**config.mk**
```make
export PLATFORM = ihp-sg13g2
export DESIGN_NAME = keypad_scanner
export DESIGN_NICKNAME = d
export VERILOG_FILES = /design/src/rtl/keypad_scanner.sv
export SDC_FILE = /design/constraint.sdc
export NUM_CORES = 1
export LEC_CHECK = 0
export BUFFER_PORTS_ARGS = -buffer_cell sg13g2_buf_1
export CORE_MARGIN = 20
export CORE_UTILIZATION = 25
export DETAILED_ROUTE_END_ITERATION = 10
export PLACE_DENSITY = 0.47
export SLEW_MARGIN = 15
export SYNTH_ARGS = -nofsm -noshare
export SYNTH_HDL_FRONTEND = slang
export SYNTH_SLANG_ARGS = --single-unit
```
**constraint.sdc**
```tcl
create_clock -name clk -period 2.9 [get_ports clk]
set_clock_uncertainty 0.15 [all_clocks]
set_input_delay 0.145 -clock clk [delete_from_list [all_inputs] [get_ports clk]]
set_output_delay 0.145 -clock clk [all_outputs]
set_load 0.1 [all_outputs]
```
**src/rtl/keypad_scanner.sv**
```systemverilog
// keypad_scanner: column-driven matrix keypad scanner with per-frame debounce
// and a valid/ready event port. Define KEYPAD_GHOST_EN for ghost-frame rejection.
module keypad_scanner #(
    parameter int ROWS     = 4,
    parameter int COLS     = 4,
    parameter int SCAN_DIV = 1000,
    parameter int DEBOUNCE = 4
) (
    input  logic                         clk,
    input  logic                         rst_n,
    output logic [COLS-1:0]              column_pins,
    input  logic [ROWS-1:0]              row_pins,
    output logic [ROWS*COLS-1:0]         keys,
    output logic                         event_valid,
    input  logic                         event_ready,
    output logic [$clog2(ROWS*COLS)-1:0] event_code,
    output logic                         event_press,
    output logic                         ghost
);
    localparam int N  = ROWS * COLS;
    localparam int CW = $clog2(N);
    localparam int DW = $clog2(SCAN_DIV);
    localparam int IW = $clog2(COLS);
    localparam int BW = $clog2(DEBOUNCE + 1);

    localparam logic [DW-1:0]   DIV_LAST = DW'(SCAN_DIV - 1);
    localparam logic [IW-1:0]   COL_LAST = IW'(COLS - 1);
    localparam logic [BW-1:0]   DEB_LAST = BW'(DEBOUNCE - 1);
    localparam logic [COLS-1:0] COL_RST  = ~COLS'(1);

    logic [ROWS-1:0]        sync1_q, sync2_q;
    logic [DW-1:0]          div_q, div_d;
    logic [IW-1:0]          col_q, col_d;
    logic [COLS-1:0]        col_pins_q, col_pins_d;
    logic [N-1:0]           raw_q, raw_d;
    logic                   fend_q, fend_d;
    logic [N-1:0]           keys_q, keys_d;
    logic [N-1:0][BW-1:0]   cnt_q, cnt_d;
    logic [N-1:0]           pend_q, pend_d;
    logic [N-1:0]           flip;
    logic                   ev_valid_q, ev_valid_d;
    logic [CW-1:0]          ev_code_q, ev_code_d;
    logic                   ev_press_q, ev_press_d;
    logic                   amb;
    logic                   load;
    logic                   found;
    logic [CW-1:0]          idx;

    // Column dwell counter, rotation and raw-frame capture.
    always_comb begin
        div_d      = div_q + 1'b1;
        col_d      = col_q;
        col_pins_d = col_pins_q;
        raw_d      = raw_q;
        fend_d     = 1'b0;
        if (div_q == DIV_LAST) begin
            div_d = '0;
            for (int r = 0; r < ROWS; r++) begin
                raw_d[r*COLS + int'(col_q)] = ~sync2_q[r];
            end
            col_pins_d = {col_pins_q[COLS-2:0], col_pins_q[COLS-1]};
            if (col_q == COL_LAST) begin
                col_d  = '0;
                fend_d = 1'b1;
            end else begin
                col_d = col_q + 1'b1;
            end
        end
    end

`ifdef KEYPAD_GHOST_EN
    logic ghost_q, ghost_d;
    int   common;

    // Two rows sharing two pressed columns cannot be told apart from ghosting.
    always_comb begin
        amb    = 1'b0;
        common = 0;
        for (int a = 0; a < ROWS; a++) begin
            for (int b = a + 1; b < ROWS; b++) begin
                common = 0;
                for (int c = 0; c < COLS; c++) begin
                    if (raw_q[a*COLS+c] && raw_q[b*COLS+c]) begin
                        common = common + 1;
                    end
                end
                if (common >= 2) begin
                    amb = 1'b1;
                end
            end
        end
    end

    always_comb begin
        ghost_d = ghost_q;
        if (fend_q) begin
            ghost_d = amb;
        end
    end

    assign ghost = ghost_q;
`else
    assign amb   = 1'b0;
    assign ghost = 1'b0;
`endif

    always_comb begin
        cnt_d = cnt_q;
        flip  = '0;
        if (fend_q && !amb) begin
            for (int k = 0; k < N; k++) begin
                if (raw_q[k] != keys_q[k]) begin
                    if (cnt_q[k] == DEB_LAST) begin
                        flip[k]  = 1'b1;
                        cnt_d[k] = '0;
                    end else begin
                        cnt_d[k] = cnt_q[k] + 1'b1;
                    end
                end else begin
                    cnt_d[k] = '0;
                end
            end
        end
        keys_d = keys_q ^ flip;
    end

    // Lowest pending index wins; the loader clear lands before the new toggle.
    always_comb begin
        load  = !ev_valid_q || event_ready;
        found = 1'b0;
        idx   = '0;
        for (int k = N - 1; k >= 0; k--) begin
            if (pend_q[k]) begin
                found = 1'b1;
                idx   = CW'(k);
            end
        end
        pend_d     = pend_q;
        ev_valid_d = ev_valid_q;
        ev_code_d  = ev_code_q;
        ev_press_d = ev_press_q;
        if (load) begin
            ev_valid_d = found;
            if (found) begin
                ev_code_d   = idx;
                ev_press_d  = keys_q[idx];
                pend_d[idx] = 1'b0;
            end
        end
        pend_d = pend_d ^ flip;
    end

    always_ff @(posedge clk or negedge rst_n) begin
        if (!rst_n) begin
            sync1_q    <= '1;
            sync2_q    <= '1;
            div_q      <= '0;
            col_q      <= '0;
            col_pins_q <= COL_RST;
            raw_q      <= '0;
            fend_q     <= 1'b0;
            keys_q     <= '0;
            cnt_q      <= '0;
            pend_q     <= '0;
            ev_valid_q <= 1'b0;
            ev_code_q  <= '0;
            ev_press_q <= 1'b0;
`ifdef KEYPAD_GHOST_EN
            ghost_q    <= 1'b0;
`endif
        end else begin
            sync1_q    <= row_pins;
            sync2_q    <= sync1_q;
            div_q      <= div_d;
            col_q      <= col_d;
            col_pins_q <= col_pins_d;
            raw_q      <= raw_d;
            fend_q     <= fend_d;
            keys_q     <= keys_d;
            cnt_q      <= cnt_d;
            pend_q     <= pend_d;
            ev_valid_q <= ev_valid_d;
            ev_code_q  <= ev_code_d;
            ev_press_q <= ev_press_d;
`ifdef KEYPAD_GHOST_EN
            ghost_q    <= ghost_d;
`endif
        end
    end

    assign column_pins = col_pins_q;
    assign keys        = keys_q;
    assign event_valid = ev_valid_q;
    assign event_code  = ev_code_q;
    assign event_press = ev_press_q;

endmodule

```
After elaboration in Yosys (flattened, before gate mapping)
Cells that the tools add are included.
{"block": "totals", "register_bits": 127, "input_bits": 7, "out_inout_bits": 27, "elab_cells": 228}
{"block": "classes", "n_reduce_logical": 8, "add_sub_neg": 21, "mux": 119, "n_lt_le_gt_ge": 10, "bitwise_logic": 8, "n_eq_ne": 34}
{"operator": "3-bit 2-to-1 mux", "count": 32}
{"operator": "16-bit bitwise mux", "count": 4}
{"operator": "4-bit 2-to-1 mux", "count": 16}
{"operator": "1-bit 2-to-1 mux", "count": 56}
{"operator": "3-bit by 1-bit adder with 3-bit output (second input constant)", "count": 16}
{"operator": "3-bit by 2-bit == test with 1-bit output (second input constant)", "count": 16}
{"operator": "16-bit 2-to-1 mux", "count": 3}
{"operator": "16-bit XOR", "count": 2}
{"operator": "16-bit bitwise AND", "count": 1}
{"operator": "1-bit demux with 4-bit select", "count": 4}
{"operator": "1-bit inequality test", "count": 16}
{"operator": "16-bit inverter", "count": 1}
{"operator": "10-bit by 1-bit adder with 10-bit output (second input constant)", "count": 1}
{"operator": "4-bit by 2-bit adder with 5-bit output (first input constant)", "count": 2}
{"operator": "10-bit == test (second input constant)", "count": 1}
{"operator": "5-bit by 1-bit >= comparator with 1-bit output (second input constant)", "count": 2}
{"operator": "4-bit by 5-bit < comparator with 1-bit output (second input constant)", "count": 2}
{"operator": "5-bit < comparator (second input constant)", "count": 2}
{"operator": "10-bit 2-to-1 mux", "count": 1}
{"operator": "4-bit by 1-bit >= comparator with 1-bit output (second input constant)", "count": 2}
{"operator": "1-bit logical AND", "count": 5}
{"operator": "2-bit by 5-bit < comparator with 1-bit output (second input constant)", "count": 1}
{"operator": "3-bit by 2-bit adder with 4-bit output (first input constant)", "count": 1}
{"operator": "1-bit binary-select mux with 4-bit select", "count": 1}
{"operator": "other kinds (9)", "count": 12}

Depth between registers and ports, before layout
Gate-level depths: netlist of the first run.
{"block": "logic_depth", "word_depth": 25, "ltp_mapped": 9, "depth_no_buf": 7}

Worst setup path before layout of the first run
No wires, ideal clock.
{"block": "synth_timing", "path_kind": "reg2reg", "startpoint": "register ev_valid_q (netlist: event_valid)", "endpoint": "register pend_q[14]", "path_stages_with_launch": 10, "t_required_ns": 2.626, "t_arrival_ns": 1.219, "setup_time_ns": 0.124, "setup_slack_ns": 1.408, "path_buffers": 3, "path_cell_list": "dfrbpq_1 > nand2b_1 > buf_1 > nand3_1 > buf_1 > or2_1 > buf_2 > inv_1 > a21oi_1 > xor2_1"}
{"block": "synth_via", "elab_chain_cells": 4}
{"item": "start: declaration", "line": "41", "rtl": "logic ev_valid_q, ev_valid_d;"}
{"item": "start signal: assignment", "line": "182", "rtl": "ev_valid_q <= ev_valid_d;"}
{"item": "1-bit logical NOT", "line": "129", "rtl": "load = !ev_valid_q || event_ready;"}
{"item": "1-bit logical OR", "line": "129"}
{"item": "16-bit 2-to-1 mux", "line": "142", "rtl": "if (load) begin"}
{"item": "16-bit XOR", "line": "150", "rtl": "pend_d = pend_d ^ flip;"}
{"item": "net pend_d[14]", "line": "39", "rtl": "logic [N-1:0] pend_q, pend_d;"}
{"item": "end signal: assignment", "line": "181", "rtl": "pend_q <= pend_d;"}
{"item": "end: declaration", "line": "39"}
The timed path passes the listed nets, and every way through them passes these cells.
A chain may end at the register's enable or synchronous reset.

Final worst setup path of the first run
{"block": "layout_timing", "startpoint": "register pend_q[5]", "endpoint": "register ev_press_q (netlist: event_press)"}
{"block": "layout_via", "elab_chain_cells": 8}
{"item": "4-bit 2-to-1 mux (6 in a row)", "line": "133", "rtl": "if (pend_q[k]) begin"}
{"item": "1-bit binary-select mux with 4-bit select", "line": "146", "rtl": "ev_press_d = keys_q[idx];"}
{"item": "1-bit 2-to-1 mux (not written as such)", "line": "146"}
{"item": "end signal: assignment", "line": "184", "rtl": "ev_press_q <= ev_press_d;"}
{"item": "end: declaration", "line": "43", "rtl": "logic ev_press_q, ev_press_d;"}
Parallel ways exist; a longest one is shown, timed or not. The select of a mux whose other input is x is not followed.

==> results of run 1 <==
stage by stage:
| step | hold WS [ns] | area, um2 | setup WS, ns | std cells | util |
|---|---|---|---|---|---|
| CTS | 0.0422 | 12700 | 1.13 | 662 | 0.300 |
| floorplan | 0.0336 | 10900 | 1.41 | 559 | - |
| finish | 0.0415 | 12700 | 1.11 | 662 | 0.300 |
| detailed placement | 0.0353 | 11200 | 1.13 | 607 | 0.263 |
| global placement | 0.0352 | 11200 | 1.16 | 607 | 0.263 |
| global route | 0.0428 | 12700 | 0.972 | 662 | 0.300 |
kinds of logic after synthesis:
kind of cell,synth area share
muxes,0.0652
buffers and inverters,0.0373
other,0.000669
and+or+nand+nor,0.155
xor gates and xnor gates,0.0562
DFF,0.573
AOI/OAI and AO/OA,0.112
cell usage in the layout (no fill, tap or decap), types with 3 or more instances in the layout:
master	n
nand2_1	30
nand3_1	8
nor2b_1	4
a21oi_1	22
nor3_2	4
o21ai_1	39
nand2b_1	7
xnor2_1	34
nor4_1	4
nand4_1	16
a22oi_1	4
dfrbpq_1	127
and3_1	3
nor2_1	36
nor4_2	5
xor2_1	8
buf_16	16
nand3b_1	5
or2_1	8
a21o_1	44
buf_1	71
a221oi_1	4
and2_1	7
inv_1	36
nor3_1	36
buf_8	33
mux2_1	39
dlygate4sd3_1	5
report_power, final:
group / internal [mW] / total, mW / switching (mW)
registers: 2.40 / 2.41 / 0.0134
clock network: 1.63 / 2.28 / 0.647
logic: 0.0538 / 0.213 / 0.159
total: 4.09 / 4.91 / 0.819
layer usage:
layer,GRT usage,part of all wire,vias to the layer above
Metal1,-,-,2252
Metal2,0.104,0.54,1983
Metal3,0.0707,0.45,65
Metal4,0,0.012,0
Metal5,0,0,-
cells in the mapped netlist:
library cell	instances	area (um2)
mux2_1	39	708
a22oi_1	4	43.4
nand3_1	8	72.6
nor2b_2	1	12.7
a221oi_1	4	58.1
nor2_2	1	10.9
nand4_1	16	174
and2_1	7	63.5
and3_1	3	38.1
xor2_1	8	116
a21o_1	44	559
nor4_2	5	109
inv_1	35	191
nor3_1	36	327
dfrbpq_1	127	6220
or2_1	8	72.6
a21oi_1	22	200
buf_2	5	45.4
nand2_2	1	10.9
nor2_1	36	261
tielo	1	7.26
nor2b_1	4	36.3
nor4_1	4	43.5
buf_16	1	45.4
nor3_2	4	65.3
nand3b_1	5	63.5
nand2_1	30	218
buf_1	17	123
or4_1	1	14.5
nand2b_1	7	63.5
nand2b_2	1	14.5
and4_1	1	14.5
o21ai_1	39	354
xnor2_1	34	494
layout make-up:
type                       instances  area [um2]
fill                            2751       29700
sequential                       127        6220
timing repair buffer              76         597
multi-input combinational        373        4220
clock inverter                     1        5.44
inverter                          35         191
clock buffer                      49        1500
tie                                1        7.26
registers in the layout (all words and copies together) (netlist names), 10 cells and up:
register	flops
pend_q	16
cnt_q	48
keys	16
div_q	10
raw_q	16
worst max-delay path, delay by kind of cell, from the launching register on:
kind / cells / cell delay (ns)
compound gates: 4 / 0.83
buf+inv: 1 / 0.07
flops: 1 / 0.25
mux: 1 / 0.25
simple gates: 1 / 0.11
worst paths after layout:
path                            start     endpoint  slack [ns]
max                         pend_q[5]  event_press        1.11
max in group asynchronous       rst_n    cnt_q[16]        1.87
min                        sync1_q[1]   sync2_q[1]        0.04
max reg2reg                 pend_q[5]  event_press        1.11
min reg2reg                sync1_q[1]   sync2_q[1]        0.04
min in group asynchronous       rst_n    cnt_q[45]        0.12
==> key figures, run 1 <==
CTS
  • Setup Buffers After CTS: 0
  • Clk slew on worst S/H paths: 0.03 ns
  • CTS max path bufs: 3
  • Clock Latency Late Sink: 0.36 ns
  • H-tree Lvls: 5
  • Post-CTS resize count: 0
  • Hold buffers post-CTS: 5
  • # clock sinks: around 130
  • CTS Buf Count: 49
  • CTS root buf: buf_8
  • CTS tree: done

Drt
  • Pre-antenna DRT Iters: 4
  • Post-DR wirelength/cell: 29.4 um
  • Initial drt markers: around 150
  • Vias/cell: 6.50
  • Metal4 wire length: around 240 um
  • DRT Metal2 WL: 10.4 mm
  • Via Count: between 4000 and 5000
  • Residual DRC count: 0
  • DRT antenna net count: 0
  • WL Metal3: approximately 9 mm
  • Drt total wl: 19.5 mm

Timing
  • Max_slew headroom: 0.819
  • Worst-Margin Slew: 0.455 ns
  • Final hold viol count: 0
  • Final Max Tran Viols: 0
  • Unrepaired setup endpoints after global routing: no
  • Final setup TNS: 0 ns
  • # setup viols final: 0
  • Max-fanout violation count: 1
  • Clock period minus worst slack: about 1.8 ns
  • Fin crit share: 0.617
  • Max Fclk: 559 MHz

Synth
  • Warnings, synthesis: 1
  • Cell Area, Synth: 10900 um2
  • Yosys reg bits: 127
  • Syn_nets: 566
  • Post-synthesis cell type count: 34
  • Sequential area share after synthesis: 0.573
  • Syn Inst Count: 559
  • Mapped Avg Cell Area: between 15 and 20 um2

Critical path
  • CP Max Fanout: 7
  • CP peak stage delay: 0.37 ns
  • Req. time, crit path: roughly 3.0 ns
  • Worst r2r path cells: 7
  • Crit Path Category: reg2reg
  • Crit start category: register
  • Worst setup EP type: register
  • Slowest stage cell, crit path: o21ai_1
  • CP Cell Sequence: inv_1 -> a21oi_1 -> nand3b_1 -> o21ai_1 -> mux2_1 -> a221oi_1 -> a22oi_1
  • Critical Path AT: 1.87 ns

Floorplan
  • Die area: 61700 um2
  • # IOs: 34
  • Core Footprint: 42400 um2
  • Die X: 248 um
  • TAP cells: 0
  • # rows: 54
  • Starting Density: 0.256
  • DIE HEIGHT: approximately 250 um

Min path
  • Hold crit path type: reg2reg
  • WHS Path Cells: 0

Run status
  • Outcome: finished with violations
  • Failing checks: fanout limit

Global routing
  • Initial antenna violation count: 0
  • Vias in the first global route: around 4400
  • Largest net degree at the start of global routing: 17
  • First-pass GRT wire length: 30.4 mm
  • Total gr overflow: 0
  • Gr usage total: 0.0428

Final layout
  • Fin nets: 670
  • Share of layout cells above drive strength 1: 0.0937
  • # diodes: 0
  • Area Overhead vs Synth: 17.4%

Placed design
  • DP HPWL: 14.7 mm
  • Routability cong.: 0.487
  • Buffers on Ports: 32

Power
  • PwrDens: 385 nW/um2
  • Peak VDD IR: 4940 uV
  • P_leak: 1930 nW
  • Tot Pwr: just under 5 mW

Job
  • # Max-Cap Violations: 0
Note: power is estimated with default switching activity, not from simulation.
==> run 2, diff against run 1 <==
==> constraint.sdc (replaced) <==
create_clock -name clk -period 1.8 [get_ports clk]
set_clock_uncertainty 0.15 [all_clocks]
set_input_delay 0.09 -clock clk [delete_from_list [all_inputs] [get_ports clk]]
set_output_delay 0.09 -clock clk [all_outputs]
set_load 0.1 [all_outputs]
==> key figures, run 2 (synthesis results as in run 1) <==
Power
  • P_leak: 1930 nW (about the same)
  • Peak VDD IR: 5730 uV (was 4940 uV)
  • PwrDens: 617 nW/um2 (was 385 nW/um2)

Critical path
  • Reg2Reg Launch Point: pend_q[11] (was pend_q[5])
  • R2R setup slack: 0.15 ns (was 1.11 ns)
  • CP Max Fanout: 5 (was 7)
  • Worst setup EP type: register (unchanged)
  • R2R Path End: pend_q[15] (was event_press)
  • Req. time, crit path: 1.89 ns (was 2.98 ns)
  • Crit Path Category: reg2reg (unchanged)
  • Crit start category: register (unchanged)
  • Worst r2r path cells: 8 (was 7)
  • Critical Path AT: 1.74 ns (was 1.87 ns)

Global routing
  • Largest net degree at the start of global routing: 17 (unchanged)
  • First-pass GRT wire length: 31.0 mm (was 30.4 mm)
  • Gr usage total: 0.0443 (was 0.0428)
  • Initial antenna violation count: 0 (unchanged)
  • Vias in the first global route: 4498 (was 4428)
  • Total gr overflow: 0 (unchanged)

Timing
  • Final hold viol count: 0 (unchanged)
  • Max-fanout violation count: 1 (unchanged)
  • Max Fclk: 608 MHz (was 559 MHz)
  • Clock period minus worst slack: 1.65 ns (was 1.79 ns)
  • Final Max Tran Viols: 0 (unchanged)
  • Unrepaired setup endpoints after global routing: no (unchanged)
  • # setup viols final: 0 (unchanged)
  • Fin crit share: 0.914 (was 0.617)
  • Max_slew headroom: 0.808 (was 0.819)
  • Worst-Margin Slew: 0.481 ns (was 0.455 ns)
  • Final setup TNS: 0 ns (unchanged)
  • WHS: 0.0127 ns (was 0.0415 ns)

Final layout
  • Non-Filler Instances: 672 (was 662)
  • Share of layout cells above drive strength 1: 0.101 (was 0.0937)
  • Max reg flops: 48 (unchanged)
  • Area Overhead vs Synth: 18.4% (was 17.4%)
  • Fin nets: 680 (was 670)
  • # diodes: 0 (unchanged)
  • Top reg by flops: cnt_q (unchanged)
  • Commonest non-fill, non-tap cell in the layout: dfrbpq_1 (unchanged)
  • Post-layout util: 0.303 (was 0.300)
  • Commonest cells after routing, fill and taps aside: dfrbpq_1 (127), buf_1 (75), a21o_1 (44), o21ai_1 (39), mux2_1 (39) (was dfrbpq_1 (127), buf_1 (71), a21o_1 (44), o21ai_1 (39), mux2_1 (39))
  • Cell area after layout: 12800 um2 (was 12700 um2)

Floorplan
  • TAP cells: 0 (unchanged)
  • Die X: 248 um (unchanged)
  • # IOs: 34 (unchanged)
  • Core Footprint: 42400 um2 (unchanged)
  • Die area: 61700 um2 (unchanged)
  • Starting Density: 0.256 (unchanged)
  • DIE HEIGHT: 248 um (unchanged)
  • # rows: 54 (unchanged)

CTS
  • # clock sinks: 127 (unchanged)
  • CTS Buf Count: 49 (unchanged)
  • CTS max path bufs: 3 (unchanged)
  • CTS tree: done (unchanged)
  • CTS root buf: buf_8 (unchanged)
  • H-tree Lvls: 5 (unchanged)
  • Clock Latency Late Sink: 0.37 ns (was 0.36 ns)
  • Clk slew on worst S/H paths: 0.03 ns (about the same)
  • Setup Buffers After CTS: 0 (unchanged)

Placed design
  • DP Cell Count: 617 (was 607)
  • Buffers on Ports: 32 (unchanged)
  • DP HPWL: 15.1 mm (was 14.7 mm)
  • Routability cong.: 0.499 (was 0.487)
  • Placed inst area: 11300 um2 (was 11200 um2)

Drt
  • Drt total wl: 19.7 mm (was 19.5 mm)
  • Initial drt markers: 169 (was 152)
  • Residual DRC count: 0 (unchanged)
  • DRT antenna net count: 0 (unchanged)
  • Via Count: 4334 (was 4300)
  • Vias/cell: 6.45 (was 6.50)
  • Post-DR wirelength/cell: 29.3 um (was 29.4 um)
  • Pre-antenna DRT Iters: 4 (unchanged)

Min path
  • Hold crit path type: in2async (was reg2reg)

Job
  • # Max-Cap Violations: 0 (unchanged)

Run status
  • Failing checks: fanout limit (unchanged)
  • Outcome: finished with violations (unchanged)
-- run 2: changes by cell type in the layout (fill, tap and decap cells not counted) --
cell	before	now
buf_8	33	34
buf_2	0	4
buf_1	71	75
buf_4	0	1
-- run 2: area by class of cell --
class	count	area, um2
Clock buffer	49	1500
Clock inverter	1	5.44
Fill cell	2741	29600
Inverter	35	191
Multi-Input combinational cell	373	4220
Sequential cell	127	6220
Tie cell	1	7.26
Timing Repair Buffer	86	700
-- run 2: worst max path at each step --
stage,startpoint,to,slack (ns),cells after the start
after floorplan,event_valid,pend_q[14],0.31,9
after global placement,pend_q[11],event_press,0.22,7
after detailed placement,pend_q[11],pend_q[15],0.19,8
after CTS,pend_q[11],pend_q[15],0.18,8
after global routing,pend_q[5],pend_q[3],0.03,7
final,pend_q[11],pend_q[15],0.15,8
-- run 2: timing repair --
item | in CTS | in global routing
setup endpoints to repair | 0 | 0
hold buffers | 5 | 0
gates resized for setup | 0 | 0
endpoints found under the hold margin | 6 | 0
-- run 2: routing by layer --
metal	vias up	GRT usage	wire (um)
Metal1	2278	-	-
Metal2	2006	0.106	10300
Metal3	50	0.0742	9090
Metal4	0	0	379
Metal5	-	0	0
-- run 2: worst max-delay path, cell delays in order, from the launching register on --
cell	delay (ns)
dfrbpq_1	0.22
inv_1	0.05
a221oi_1	0.21
nor4_2	0.09
o21ai_1	0.24
buf_1	0.16
nand2_1	0.11
o21ai_1	0.16
xnor2_1	0.11
-- run 2: power breakdown --
part           internal, mW  switching, mW
sequential             3.87         0.0215
combinational        0.0959          0.256
clock                  2.63           1.05
-- run 2: through the flow --
stage | setup slack [ns] | total power, mW
floorplan | 0.308 | 4.16
global placement | 0.216 | 4.27
detailed placement | 0.195 | 4.27
CTS | 0.179 | 7.97
global route | 0.0272 | 8.16
finish | 0.154 | 7.92
==> run 3, diff against run 2 <==
--- a/config.mk
+++ b/config.mk
@@ -10,6 +10,7 @@
 export CORE_UTILIZATION = 25
 export DETAILED_ROUTE_END_ITERATION = 10
 export PLACE_DENSITY = 0.47
+export REMOVE_ABC_BUFFERS = 1
 export SLEW_MARGIN = 15
 export SYNTH_ARGS = -nofsm -noshare
 export SYNTH_HDL_FRONTEND = slang
==> key figures, run 3 (synthesis results as in run 1) <==
Timing
  • Clock period minus worst slack: 1.70 ns (was 1.65 ns)
  • Fin crit share: 0.942 (was 0.914)
  • Final hold viol count: 0 (unchanged)
  • Max_slew headroom: 0.810 (was 0.808)
  • WHS: 0.0374 ns (was 0.0127 ns)
  • Max-fanout violation count: 1 (unchanged)
  • Worst-Margin Slew: 0.477 ns (was 0.481 ns)
  • Final Max Tran Viols: 0 (unchanged)
  • # setup viols final: 0 (unchanged)
  • Max Fclk: 589 MHz (was 608 MHz)
  • Unrepaired setup endpoints after global routing: no (unchanged)

Min path
  • Worst Hold Path EP: sync2_q[0]
  • Hold crit path type: reg2reg (was in2async)
  • Hold Crit Start: sync1_q[0]
  • WHS Path Cells: 0

Floorplan
  • # rows: 54 (unchanged)
  • # IOs: 34 (unchanged)
  • Core Footprint: 42400 um2 (unchanged)
  • Die X: 248 um (unchanged)
  • TAP cells: 0 (unchanged)
  • Starting Density: 0.256 (unchanged)
  • DIE HEIGHT: 248 um (unchanged)
  • Die area: 61700 um2 (unchanged)

Final layout
  • Commonest non-fill, non-tap cell in the layout: dfrbpq_1 (unchanged)
  • Max reg flops: 48 (unchanged)
  • Commonest cells after routing, fill and taps aside: dfrbpq_1 (127), buf_1 (80), a21o_1 (44), o21ai_1 (39), mux2_1 (39) (was dfrbpq_1 (127), buf_1 (75), a21o_1 (44), o21ai_1 (39), mux2_1 (39))
  • Reg area: 6220 um2 (unchanged)
  • Area Overhead vs Synth: 18.8% (was 18.4%)
  • Fill cells: 2771 (was 2741)
  • Share of layout cells above drive strength 1: 0.102 (was 0.101)
  • Area of the multi-input gates: 4220 um2 (unchanged)
  • Fin nets: 687 (was 680)
  • Top reg by flops: cnt_q (unchanged)
  • # diodes: 0 (unchanged)

Critical path
  • Worst setup EP type: register (unchanged)
  • Crit Path Category: reg2reg (unchanged)
  • R2R Path End: event_press (was pend_q[15])
  • Req. time, crit path: 1.88 ns (was 1.89 ns)
  • Critical Path AT: 1.78 ns (was 1.74 ns)
  • Crit start category: register (unchanged)
  • CP Max Fanout: 7 (was 5)
  • Worst r2r path cells: 7 (was 8)
  • Reg2Reg Launch Point: pend_q[14] (was pend_q[11])
  • R2R setup slack: 0.10 ns (was 0.15 ns)

Placed design
  • DP HPWL: 14.8 mm (was 15.1 mm)
  • Routability cong.: 0.483 (was 0.499)
  • Buffers on Ports: 32 (unchanged)

Drt
  • DRT antenna net count: 0 (unchanged)
  • DR top layer: Metal5 (was Metal4)
  • Via Count: 4331 (was 4334)
  • Post-DR wirelength/cell: 29.0 um (was 29.3 um)
  • Metal4 wire length: 301 um (was 379 um)
  • Residual DRC count: 0 (unchanged)
  • DRT Metal2 WL: 10.6 mm (was 10.3 mm)
  • Vias/cell: 6.38 (was 6.45)
  • Drt total wl: 19.7 mm (about the same)
  • WL Metal3: 8.81 mm (was 9.09 mm)
  • Pre-antenna DRT Iters: 4 (unchanged)
  • Initial drt markers: 167 (was 169)

CTS
  • Clk slew on worst S/H paths: 0.03 ns (about the same)
  • CTS root buf: buf_8 (unchanged)
  • CTS tree: done (unchanged)
  • H-tree Lvls: 5 (unchanged)
  • CTS Buf Count: 49 (unchanged)
  • Clock Latency Late Sink: 0.36 ns (was 0.37 ns)
  • CTS max path bufs: 3 (unchanged)
  • # clock sinks: 127 (unchanged)

Global routing
  • Vias in the first global route: 4656 (was 4498)
  • First-pass GRT wire length: 31.3 mm (was 31.0 mm)
  • Gr usage total: 0.0440 (was 0.0443)
  • Initial antenna violation count: 0 (unchanged)
  • Total gr overflow: 0 (unchanged)
  • Largest net degree at the start of global routing: 17 (unchanged)

Job
  • # Max-Cap Violations: 0 (unchanged)

Power
  • Peak VDD IR: 12000 uV (was 5730 uV)
  • PwrDens: 614 nW/um2 (was 617 nW/um2)
  • P_leak: 1920 nW (was 1930 nW)
  • Tot Pwr: 7.91 mW (was 7.92 mW)

Run status
  • Outcome: finished with violations (unchanged)
  • Failing checks: fanout limit (unchanged)
==> run 3: worst max-delay path by stage <==
stage	depth (start not counted)	slack (ns)	start	to
3_3_place_gp	7	0.18	pend_q[5]	pend_q[13]
3_5_place_dp	7	0.13	pend_q[11]	event_press
6_report	7	0.10	pend_q[14]	event_press
2_1_floorplan	3	-0.03	fend_q	cnt_q[42]
5_1_grt	8	0.01	pend_q[5]	event_press
4_1_cts	7	0.13	pend_q[11]	event_press
==> run 3: what timing repair did <==
action                                  in CTS  in global routing
hold buffers                                 6                  0
endpoints found under the hold margin        8                  0
resized for setup                            0                  0
setup buffers                                0                  2
endpoints found under the setup margin       0                  1
==> run 3: final cells by class <==
| type | count | area share |
|---|---|---|
| clock buffers | 49 | 0.117 |
| clock inverters | 1 | 0.000422 |
| inverters | 35 | 0.0148 |
| multi-input cells | 373 | 0.327 |
| flip-flops and latches | 127 | 0.483 |
| tie cells | 1 | 0.000563 |
| repair buffers | 93 | 0.0576 |
==> run 3: metal layers <==
layer	up-vias	GRT usage
Metal5	-	0
Metal4	2	0
Metal3	56	0.0723
Metal2	1976	0.107
Metal1	2297	-
==> run 3: worst max-delay path, cell delays in order, from the launching register on <==
cell and delay (ns):
dfrbpq_1 0.19, nand2b_1 0.10, a221oi_1 0.16, nor4_2 0.08, o21ai_1 0.36, mux2_1 0.26
a221oi_1 0.17, a22oi_1 0.09
==> run 3: report_power, final <==
group / switching, mW / total, mW / internal, mW
clock: 1.04 / 3.67 / 2.63
sequential: 0.0166 / 3.88 / 3.87
combinational: 0.257 / 0.350 / 0.0926
==> run 3: per-stage QoR <==
stage                     instance area [um2]  utilization  setup WS [ns]  TNS [ns]  cells
after floorplan                         10600            -        -0.0263    -0.385    536
after global placement                  11300        0.266          0.179         0    621
after detailed placement                11300        0.266          0.133         0    621
after CTS                               12900        0.303          0.130         0    677
after global routing                    12900        0.304         0.0138         0    679
final                                   12900        0.304          0.104         0    679
